--- config.mk ---
export PLATFORM = ihp-sg13g2
export DESIGN_NAME = data_memo_arbiter
export DESIGN_NICKNAME = d
export VERILOG_FILES = /design/src/rtl/data_memo_arbiter.sv
export SDC_FILE = /design/constraint.sdc
export NUM_CORES = 1
export LEC_CHECK = 0
export BUFFER_PORTS_ARGS = -buffer_cell sg13g2_buf_2
export CAP_MARGIN = 25
export CORE_MARGIN = 24
export CORE_UTILIZATION = 50
export DETAILED_ROUTE_END_ITERATION = 8
export GPL_ROUTABILITY_DRIVEN = 0
export PLACE_DENSITY = 0.95
export SYNTH_ARGS = -nofsm -noshare
export SYNTH_HDL_FRONTEND = slang
export SYNTH_SLANG_ARGS = --single-unit
--- constraint.sdc ---
create_clock -name clk -period 1.65 [get_ports clk]
set_input_delay 0.0825 -clock clk [delete_from_list [all_inputs] [get_ports clk]]
set_output_delay 0.0825 -clock clk [all_outputs]
set_load 0.02 [all_outputs]
--- src/rtl/data_memo_arbiter.sv ---
// Two-port round-robin arbiter and sequencer for the data memory.
// Port A is the core load/store stage, port B the debug/DMA port. Each
// granted request gets one memory access cycle and then one response pulse.

package data_memo_pkg;
  typedef logic [31:0] bus_type;
  typedef enum logic {ST_IDLE, ST_ACCESS} state_e;
  typedef enum logic {PORT_A = 1'b0, PORT_B = 1'b1} port_e;
endpackage

module data_memo_arbiter
  import data_memo_pkg::*;
#(
  parameter int unsigned DEPTH          = 32,
  parameter bit          START_PRIORITY = 1'b0
) (
  input  logic    clk,
  input  logic    rst_n,
  input  logic    req_a,
  input  logic    req_b,
  input  logic    we_a,
  input  logic    we_b,
  input  bus_type addr_a,
  input  bus_type addr_b,
  input  bus_type wdata_a,
  input  bus_type wdata_b,
  output logic    gnt_a,
  output logic    gnt_b,
  output logic    resp_valid_a,
  output logic    resp_valid_b,
  output bus_type resp_rdata_a,
  output bus_type resp_rdata_b,
  output logic    resp_err_a,
  output logic    resp_err_b,
  output bus_type mem_address,
  output bus_type mem_input_data,
  output logic    mem_enable_read,
  output logic    mem_enable_write,
  input  bus_type mem_read_data
);

  localparam port_e START_PORT = port_e'(START_PRIORITY);

  state_e  state_q, state_d;
  port_e   prio_q, prio_d;

  // Latched copy of the granted request; the requester may change its
  // inputs once the grant has been seen.
  port_e   port_q;
  logic    we_q;
  logic    err_q;
  bus_type addr_q;
  bus_type wdata_q;

  logic    resp_valid_a_q, resp_valid_b_q;
  logic    resp_err_a_q, resp_err_b_q;
  bus_type resp_rdata_a_q, resp_rdata_b_q;

  port_e   sel;
  logic    take;
  logic    sel_we;
  bus_type sel_addr;
  bus_type sel_wdata;
  logic    in_access;
  bus_type access_rdata;

  // Port selection, grant and next-state logic.
  always_comb begin
    // NOTE: every signal written here gets a default first, so no path
    // through the case/if tree can leave a value held (no latch).
    state_d = state_q;
    prio_d  = prio_q;
    sel     = PORT_A;
    take    = 1'b0;
    gnt_a   = 1'b0;
    gnt_b   = 1'b0;
    case (state_q)
      ST_IDLE: begin
        // Grants are suppressed while reset is held so gnt reads 0 then.
        if (rst_n && (req_a || req_b)) begin
          take = 1'b1;
          if (req_a && req_b) sel = prio_q;
          else if (req_b)     sel = PORT_B;
          else                sel = PORT_A;
          gnt_a   = (sel == PORT_A);
          gnt_b   = (sel == PORT_B);
          prio_d  = (sel == PORT_A) ? PORT_B : PORT_A;
          state_d = ST_ACCESS;
        end
      end
      ST_ACCESS: state_d = ST_IDLE;
      default:   state_d = ST_IDLE;
    endcase
  end

  // Request fields of the selected port.
  always_comb begin
    sel_we    = (sel == PORT_B) ? we_b    : we_a;
    sel_addr  = (sel == PORT_B) ? addr_b  : addr_a;
    sel_wdata = (sel == PORT_B) ? wdata_b : wdata_a;
  end

  // State and priority pointer registers.
  always_ff @(posedge clk or negedge rst_n) begin
    if (!rst_n) begin
      state_q <= ST_IDLE;
      prio_q  <= START_PORT;
    end else begin
      // NOTE: registers take non-blocking assignments so every block
      // samples pre-edge values regardless of evaluation order.
      state_q <= state_d;
      prio_q  <= prio_d;
    end
  end

  // Capture the granted request; the range check uses the full bus width.
  always_ff @(posedge clk or negedge rst_n) begin
    if (!rst_n) begin
      // NOTE: the latched datapath is reset as well so a reset mid-access
      // leaves no stale address or data behind for the next access.
      port_q  <= PORT_A;
      we_q    <= 1'b0;
      err_q   <= 1'b0;
      addr_q  <= '0;
      wdata_q <= '0;
    end else if (take) begin
      port_q  <= sel;
      we_q    <= sel_we;
      err_q   <= (sel_addr >= bus_type'(DEPTH));
      addr_q  <= sel_addr;
      wdata_q <= sel_wdata;
    end
  end

  // Memory drive: active only in ACCESS, enables masked by the range error.
  always_comb begin
    in_access        = (state_q == ST_ACCESS);
    mem_address      = in_access ? addr_q  : '0;
    mem_input_data   = in_access ? wdata_q : '0;
    mem_enable_write = in_access && !err_q &&  we_q;
    mem_enable_read  = in_access && !err_q && !we_q;
    access_rdata     = (!we_q && !err_q) ? mem_read_data : '0;
  end

  // One-cycle response pulse to the port that owned the access.
  always_ff @(posedge clk or negedge rst_n) begin
    if (!rst_n) begin
      resp_valid_a_q <= 1'b0;
      resp_valid_b_q <= 1'b0;
      resp_err_a_q   <= 1'b0;
      resp_err_b_q   <= 1'b0;
      resp_rdata_a_q <= '0;
      resp_rdata_b_q <= '0;
    end else begin
      resp_valid_a_q <= 1'b0;
      resp_valid_b_q <= 1'b0;
      resp_err_a_q   <= 1'b0;
      resp_err_b_q   <= 1'b0;
      resp_rdata_a_q <= '0;
      resp_rdata_b_q <= '0;
      if (state_q == ST_ACCESS) begin
        if (port_q == PORT_A) begin
          resp_valid_a_q <= 1'b1;
          resp_err_a_q   <= err_q;
          resp_rdata_a_q <= access_rdata;
        end else begin
          resp_valid_b_q <= 1'b1;
          resp_err_b_q   <= err_q;
          resp_rdata_b_q <= access_rdata;
        end
      end
    end
  end

  assign resp_valid_a = resp_valid_a_q;
  assign resp_valid_b = resp_valid_b_q;
  assign resp_err_a   = resp_err_a_q;
  assign resp_err_b   = resp_err_b_q;
  assign resp_rdata_a = resp_rdata_a_q;
  assign resp_rdata_b = resp_rdata_b_q;

endmodule

==> impl_metrics.csv, run 1 <==
group,metric,value,unit
finish,final_util,80.0,%
drt,first_pass_iters,5,
clock_tree,htreeDepth,5,
min_path,holdPathStages,4,
job,max_cap_violations,0,
power,ir_worst_vdd,9.23,mV
global_route,grt_pass1_wl,49.7,mm
setup_path,reg2reg_depth,8,
yosys,syn_area_per_cell,20.8,sq um
finish,n_antenna_cell,0,
sta,slew_headroom,87.0,%
power,p_per_area,593,nW/um^2
yosys,yosysSeqAreaShare,60.2,%
clock_tree,cts.sinks,137,
yosys,syn-num-nets,702,
drt,drtIter0Drc,399,
setup_path,crit_required,1.89,ns
drt,drc,0,
drt,drt-total-wl,34.8,mm
floorplanning,die_y,197,um
global_route,grtUsageTotal,11.6,%
setup_path,worstSetupPathType,"in2reg",
sta,hold_violations,0,
place,dpl.hpwl,24.7,mm
clock_tree,clock_latency,0.36,ns
clock_tree,cts_buffer_depth,3,
sta,slew_viol_final,0,
setup_path,rrSetupSlack,0.10,ns
yosys,ys_ff_latch,137,
power,p_leak,467,nW
sta,fanout_violations,1,
sta,max_freq,628,MHz
global_route,grt_max_degree,17,
setup_path,start_kind,"input pin",
clock_tree,numCtsBuffers,49,
power,finalPower,10.2,mW
sta,worst_pin_slew,0.326,ns
place,io_buffers,301,
sta,period_minus_slack,1.59,ns
drt,vias_per_cell,5.69,
floorplanning,start_util,52.0,%
yosys,synth_cell_type_count,26,
global_route,grt_pass1_vias,5989,
floorplanning,ios,302,
sta,tns,0,ns
yosys,yosys_warnings,1,
global_route,grt.overflow.total,0,
run_status,status,"finished with violations",
run_status,violations,"fanout limit",
finish,syn_to_final_growth,53.8,%
floorplanning,taps,0,
floorplanning,die_width,197,um
drt,vias,5868,
finish,layout.nets,1191,
setup_path,cp.arrival,1.83,ns
setup_path,critPathCaptureType,"register",
floorplanning,core_area,21400,sq um
clock_tree,cts-root-buf,"buf_8",
drt,antenna_left,0,
clock_tree,clk_pin_slew,0.02,ns
sta,setup_viol,0,
clock_tree,cts_tree,"done",
yosys,synth_area,11200,sq um
floorplanning,row_count,38,
global_route,antenna_found_initial,0,
floorplanning,die_area,39000,sq um
yosys,syn_inst,536,
finish,layout-drive-gt1-share,35.9,%
sta,fin_crit_sh,96.6,%
drt,wl_per_cell,33.7,um
sta,fin_skew,0.0120,ns
setup_path,critPathMaxFanout,8,
min_path,hold_path.class,"in2reg",
worst paths after layout:
path | start | to
worst max-delay path | rst_n | addr_q[11]
worst min-delay path | wdata_b[22] | wdata_q[22]
worst max register to register | in_access | addr_q[11]
worst min register to register | port_q | resp_valid_a
max in group asynchronous | rst_n | addr_q[4]
min in group asynchronous | rst_n | resp_rdata_a[29]
registers in the layout, summed over array words and instances (netlist names):
register      count
resp_valid_b      1
prio_q            1
wdata_q          32
resp_err_b        1
resp_valid_a      1
we_q              1
in_access         1
addr_q           32
resp_rdata_b     32
port_q            1
err_q             1
resp_rdata_a     32
resp_err_a        1
routing by layer:
layer / up-vias / global-route usage, % / routed length, um
Metal5: - / 0 / 3
Metal4: 2 / 0.636 / 1730
Metal3: 214 / 17.5 / 14700
Metal1: 2888 / - / -
Metal2: 2764 / 29.6 / 18400
final cells by class:
class	count	area [sq um]
repair buffers	474	4880
flip-flops and latches	137	6710
clock buffers	49	1500
clock inverters	9	49.0
inverters	66	361
multi-input cells	297	3660
fillers	690	4280
critical path, stage by stage:
cell and delay (ns):
dlygate4sd3_1 0.36, buf_4 0.13, nor2b_2 0.15, nand3_1 0.13
buf_1 0.10, buf_4 0.10, buf_2 0.14, mux2_1 0.14
dlygate4sd3_1 0.38, mux2_1 0.12
synth_stat cells:
library cell,instances,area [sq um]
nor4_2,1,21.8
nand4_1,2,21.8
nor3_1,3,27.2
a21oi_1,1,9.07
nor2_1,3,21.8
inv_2,1,7.26
nor4_1,14,152
nand2b_1,1,9.07
or2_1,1,9.07
and2_1,129,1170
buf_8,7,165
a221oi_1,31,450
nand2_1,3,21.8
buf_2,6,54.4
nor2b_2,1,12.7
nand3_1,2,18.1
inv_1,65,354
buf_1,18,131
dfrbpq_1,137,6710
and3_1,1,12.7
a21o_1,31,394
buf_4,5,72.6
nand2_2,1,10.9
mux2_1,70,1270
nor3_2,1,16.3
or3_1,1,12.7
timing repair:
item,CTS,global route
setup buffers,0,2
resized for setup,0,9
hold buffers,89,7
setup endpoints to repair,0,25
hold endpoints to repair,97,7
metrics by stage:
step	area, sq um	std cells	hold WS, ns	setup WS, ns
after floorplan	11200	536	0.169	0.673
after global placement	14000	878	0.239	0.425
after detailed placement	14000	878	0.239	0.389
after CTS	17000	1025	0.000275	0.0391
after global routing	17200	1032	0.000627	-0.00636
final	17200	1032	0.00721	0.0568
cell usage in the layout (no fill, tap or decap):
master	instances
buf_2	314
dfrbpq_1	137
and2_1	129
dlygate4sd3_1	94
inv_1	74
mux2_1	70
buf_1	64
buf_8	33
a221oi_1	31
a21o_1	31
buf_16	16
nor4_1	14
nor2_1	3
nand2_1	3
nor3_1	3
nand3_1	2
nand4_1	2
buf_4	2
nor2b_2	1
or2_1	1
nand2_2	1
inv_2	1
nand2b_1	1
nor4_2	1
nor3_2	1
and3_1	1
a21oi_1	1
or3_1	1
report_power, final:
group	total, mW	switching, mW	internal, mW
Clock	4.12	1.23	2.89
Combinational	1.05	0.467	0.586
Sequential	5.00	0.119	4.88
logic make-up (layout without fill, tap and decap cells):
group                  Yosys count  count (layout)  synth area share [%]
buffers and inverters          102             598                  7.03
and+or+nand+nor                164             164                  13.8
AOI/OAI and AO/OA               63              63                  7.64
DFF                            137             137                  60.2
muxes                           70              70                  11.4
Note: power is estimated with default switching activity, not from simulation.
==> run 2, diff against run 1 <==
BUFFER_PORTS_ARGS = not set   (was -buffer_cell sg13g2_buf_2)
DONT_BUFFER_PORTS = 1   (was not set)
PLACE_DENSITY = 0.8   (was 0.95)
==> impl_metrics.csv, run 2 (same netlist as run 1, synthesis figures left out) <==
group,metric,value,unit
run_status,status,"finished with violations",
run_status,violations,"hold timing, fanout limit",
global_route,grt.overflow.total,0,
drt,drtIter0Drc,528,
drt,vias_per_cell,6.70,
global_route,grt_max_degree,139,
power,switching_power,1.80,mW
power,p_leak,557,nW
clock_tree,clock_latency,0.37,ns
drt,antenna_left,0,
setup_path,cpPeakStageDelay,0.44,ns
floorplanning,core_area,21400,sq um
drt,drc,0,
power,finalPower,10.1,mW
clock_tree,numCtsBuffers,49,
setup_path,crit_chain,"nand2b_1 > nand3_1 > buf_1 > buf_1 > a221oi_1 > dlygate4sd3_1 > a21o_1",
global_route,grt_pass1_wl,44.4,mm
floorplanning,row_count,38,
drt,drt-total-wl,34.0,mm
power,p_per_area,657,nW/um^2
finish,syn_to_final_growth,37.7,%
finish,fin_cells,772,
global_route,antenna_found_initial,0,
global_route,grt_pass1_vias,5097,
setup_path,critPathMaxFanout,8,
sta,period_minus_slack,1.60,ns
sta,fanout_violations,2,
power,internal-power,8.30,mW
sta,slew_headroom,76.7,%
clock_tree,htreeDepth,5,
setup_path,crit_family,"buffers and inverters",
clock_tree,cts_buffer_depth,3,
drt,wl_per_cell,44.1,um
finish,n_antenna_cell,0,
floorplanning,die_y,197,um
setup_path,start_kind,"register",
sta,hold_violations,117,
power,power.share.switching,17.8,%
sta,fin_crit_sh,97.2,%
power,ir_worst_vdd,8.57,mV
finish,final_util,71.7,%
clock_tree,cts_tree,"done",
sta,slew_viol_final,0,
power,p_seq_share,49.8,%
finish,n_fill_cell,768,
clock_tree,cts.sinks,137,
setup_path,cp.arrival,1.85,ns
sta,setup_ws,0.0464,ns
place,dpl.hpwl,20.6,mm
power,clkPwrFrac,41.0,%
sta,fin_skew,0.00865,ns
sta,max_freq,624,MHz
min_path,hold_path.class,"in2async",
global_route,grtUsageTotal,10.5,%
clock_tree,cts-root-buf,"buf_8",
finish,mostFrequentLayoutCells,"dlygate4sd3_1, dfrbpq_1, and2_1, inv_1, mux2_1",
drt,drt-metal2-wl,16.8,mm
drt,wl_metal3,14.9,mm
drt,first_pass_iters,5,
sta,worst_pin_slew,0.584,ns
setup_path,cp_num_buf_inv,3,
setup_path,cp_common_cell,"buf_1",
setup_path,crit_required,1.90,ns
setup_path,cp_slowest_cell,"dlygate4sd3_1",
floorplanning,start_util,52.0,%
drt,vias,5173,
setup_path,worstSetupPathType,"reg2reg",
place,dpl.cell_count,551,
finish,layout.nets,931,
clock_tree,clk_pin_slew,0.03,ns
floorplanning,taps,0,
place,pre_cts_ws,0.309,ns
job,max_cap_violations,0,
floorplanning,die_width,197,um
setup_path,critPathCaptureType,"register",
floorplanning,die_area,39000,sq um
finish,layout-drive-gt1-share,9.59,%
power,comb_power_share,9.1,%
finish,final_common_cell,"dlygate4sd3_1",
sta,setup_viol,0,
sta,hold_ws,-0.160,ns
floorplanning,ios,302,
place,io_buffers,0,
setup_path,rrSetupSlack,0.05,ns
drt,dr_wl_metal4,2.21,mm
run 2: changes by cell type in the layout (fill, tap and decap cells not counted), sizes merged:
cell	change
buf	-329
dlygate4sd3	+69
run 2: final timing paths:
path | end | from | cells after the start
min in group clk | err_q | addr_b[19] | 4
worst min-delay path | wdata_q[9] | rst_n | 0
worst max register to register | wdata_q[13] | prio_q | 7
worst min register to register | prio_q | prio_q | 2
max in group asynchronous | wdata_q[11] | rst_n | 1
worst max-delay path | wdata_q[13] | prio_q | 7
run 2: layer usage:
layer	track usage [%]	up-vias	part of all wire [%]
Metal2	25.9	2531	50
Metal5	0	-	0.11
Metal1	-	2358	-
Metal3	16.8	278	44
Metal4	0.420	6	6.5
run 2: timing repair:
item,in CTS,in global routing
setup buffers,0,0
endpoints found under the setup margin,0,24
hold endpoints to repair,200,40
hold buffers,124,39
resized for setup,0,11
run 2: stage by stage:
| step | setup TNS (ns) | cell area, sq um |
|---|---|---|
| after CTS | 0 | 14700 |
| after global routing | -0.0746 | 15400 |
| after floorplan | 0 | 11200 |
| final | 0 | 15400 |
| after global placement | 0 | 11100 |
| after detailed placement | 0 | 11100 |
run 2: power groups by stage:
stage          Sequential, mW  Clock, mW  Combinational [mW]
5_1_grt                  5.05       4.32               0.977
4_1_cts                  5.01       4.11               0.787
3_5_place_dp             5.03          0               0.587
2_1_floorplan            4.99          0               0.490
6_report                 5.03       4.14               0.923
3_3_place_gp             5.03          0               0.564
run 2: area by class of cell:
cell class	instances	area [sq um]	share of cell area (%)
multi-input combinational	297	3660	23.8
sequential	137	6710	43.7
clock inverter	9	49.0	0.319
inverter	66	361	2.35
clock buffer	49	1500	9.79
timing repair buffer	214	3080	20.0
==> run 3, diff against run 2 <==
CORE_UTILIZATION = 25   (was 50)
PLACE_DENSITY = 0.51   (was 0.8)
==> impl_metrics.csv, run 3 (same netlist as run 1, synthesis figures left out) <==
group,metric,value,unit
global_route,grtUsageTotal,6.18,%
global_route,grt_max_degree,139,
power,ir_worst_vdd,6.00,mV
clock_tree,htreeDepth,5,
sta,slew_viol_final,0,
sta,fin_skew,0.00928,ns
place,pre_cts_ws,0.258,ns
run_status,status,"finished with violations",
drt,vias_per_cell,6.24,
sta,fin_crit_sh,95.0,%
clock_tree,clk_pin_slew,0.03,ns
drt,drc,0,
sta,max_freq,638,MHz
global_route,gr-usage-metal3,10.9,%
floorplanning,start_util,25.4,%
finish,final_util,35.4,%
sta,period_minus_slack,1.57,ns
setup_path,worstSetupPathType,"reg2reg",
floorplanning,die_y,259,um
setup_path,critPathCaptureType,"register",
setup_path,crit_chain,"nor2b_2 > nand3_1 > buf_2 > buf_2 > mux2_1 > dlygate4sd3_1 > mux2_1",
sta,worst_pin_slew,0.635,ns
global_route,top_usage_layer,"Metal2",
floorplanning,die_width,259,um
finish,n_fill_cell,2667,
drt,first_pass_iters,4,
clock_tree,cts-root-buf,"buf_8",
power,p_leak,1920,nW
sta,rsz0062_at_grt,"yes",
setup_path,crit_family,"buffers and inverters",
min_path,hold_path.class,"in2async",
setup_path,crit_required,1.89,ns
finish,mostFrequentLayoutCells,"dlygate4sd3_1, dfrbpq_1, and2_1, inv_1, mux2_1",
job,max_cap_violations,0,
floorplanning,ios,302,
floorplanning,core_area,43900,sq um
sta,setup_ws,0.0830,ns
finish,syn_to_final_growth,39.3,%
drt,wl_per_cell,43.8,um
drt,antenna_left,0,
sta,tns,0,ns
finish,layout.nets,941,
finish,layout-drive-gt1-share,9.59,%
place,io_buffers,0,
setup_path,rrSetupSlack,0.08,ns
setup_path,start_kind,"register",
sta,slew_headroom,74.7,%
drt,vias,4882,
power,p_per_area,648,nW/um^2
finish,n_antenna_cell,0,
run_status,violations,"hold timing, fanout limit",
floorplanning,row_count,55,
place,dpl.hpwl,24.3,mm
global_route,antenna_found_initial,0,
global_route,grt.overflow.total,0,
sta,hold_ws,-0.0303,ns
global_route,grt_pass1_vias,5038,
sta,fanout_violations,4,
setup_path,cp_slowest_cell,"dlygate4sd3_1",
clock_tree,clock_latency,0.37,ns
clock_tree,cts.sinks,137,
floorplanning,die_area,67200,sq um
drt,drt-total-wl,34.3,mm
setup_path,cpPeakStageDelay,0.39,ns
clock_tree,cts_tree,"done",
drt,drtIter0Drc,271,
setup_path,cp.arrival,1.81,ns
setup_path,critPathMaxFanout,8,
sta,hold_violations,59,
global_route,grt_use_metal4,0.171,%
global_route,grt_pass1_wl,45.3,mm
floorplanning,taps,0,
clock_tree,numCtsBuffers,49,
sta,setup_viol,0,
clock_tree,cts_buffer_depth,3,
finish,postLayoutCellArea,15500,sq um
global_route,use_metal2,13.9,%
setup_path,cp_num_buf_inv,3,
finish,final_common_cell,"dlygate4sd3_1",
place,placed_cell_area,11200,sq um
## run 3: cell count changes in the layout (fill, tap and decap cells not counted), sizes merged
cell	delta
buf	+8
dlygate4sd3	+2
## run 3: report_power, final
group          internal (mW)  switching (mW)  total, mW
combinational          0.543           0.409      0.952
sequential              4.88           0.125       5.01
clock                   2.89            1.23       4.12
total                   8.31            1.76       10.1
## run 3: layer usage
layer / vias to the layer above / part of all wire [%] / routed length, um
Metal5: - / 0.029 / 10
Metal2: 2362 / 48 / 16500
Metal1: 2378 / - / -
Metal3: 138 / 48 / 16400
Metal4: 4 / 3.9 / 1340
## run 3: metrics by stage
stage | instances | power, mW | hold slack (ns)
floorplan | 536 | 5.48 | 0.169
global placement | 556 | 5.64 | 0.170
detailed placement | 556 | 5.65 | 0.171
CTS | 739 | 10.0 | -0.0959
global route | 782 | 10.4 | -0.00552
finish | 782 | 10.1 | -0.0303
## run 3: worst paths after layout
kind | startpoint | endpoint | depth (start not counted)
setup / recovery | in_access | addr_q[12] | 7
hold / removal | rst_n | wdata_q[20] | 1
setup reg to reg | in_access | addr_q[12] | 7
hold reg to reg | prio_q | prio_q | 2
max in group asynchronous | rst_n | wdata_q[11] | 2
min in group clk | addr_b[16] | err_q | 4
## run 3: layout make-up
| cell class | count | area, sq um | share of cell area, % |
|---|---|---|---|
| clock buffer | 49 | 1500 | 9.68 |
| clock inverter | 9 | 49.0 | 0.315 |
| inverter | 66 | 361 | 2.32 |
| multi-input combinational | 297 | 3660 | 23.6 |
| sequential | 137 | 6710 | 43.2 |
| timing repair buffer | 224 | 3250 | 20.9 |
## run 3: worst register-to-register path: cells and delay by family, from the launching register on
kind | cells | stage delay [ns]
DFF | 1 | 0.24
buffers and inverters | 3 | 0.71
and+or+nand+nor | 2 | 0.22
muxes | 2 | 0.27
## run 3: what timing repair did
item                                    CTS  global route
resized for setup                         0            11
endpoints found under the setup margin    0            47
setup buffers                             0             1
hold buffers                            125            42
hold endpoints to repair                189            82
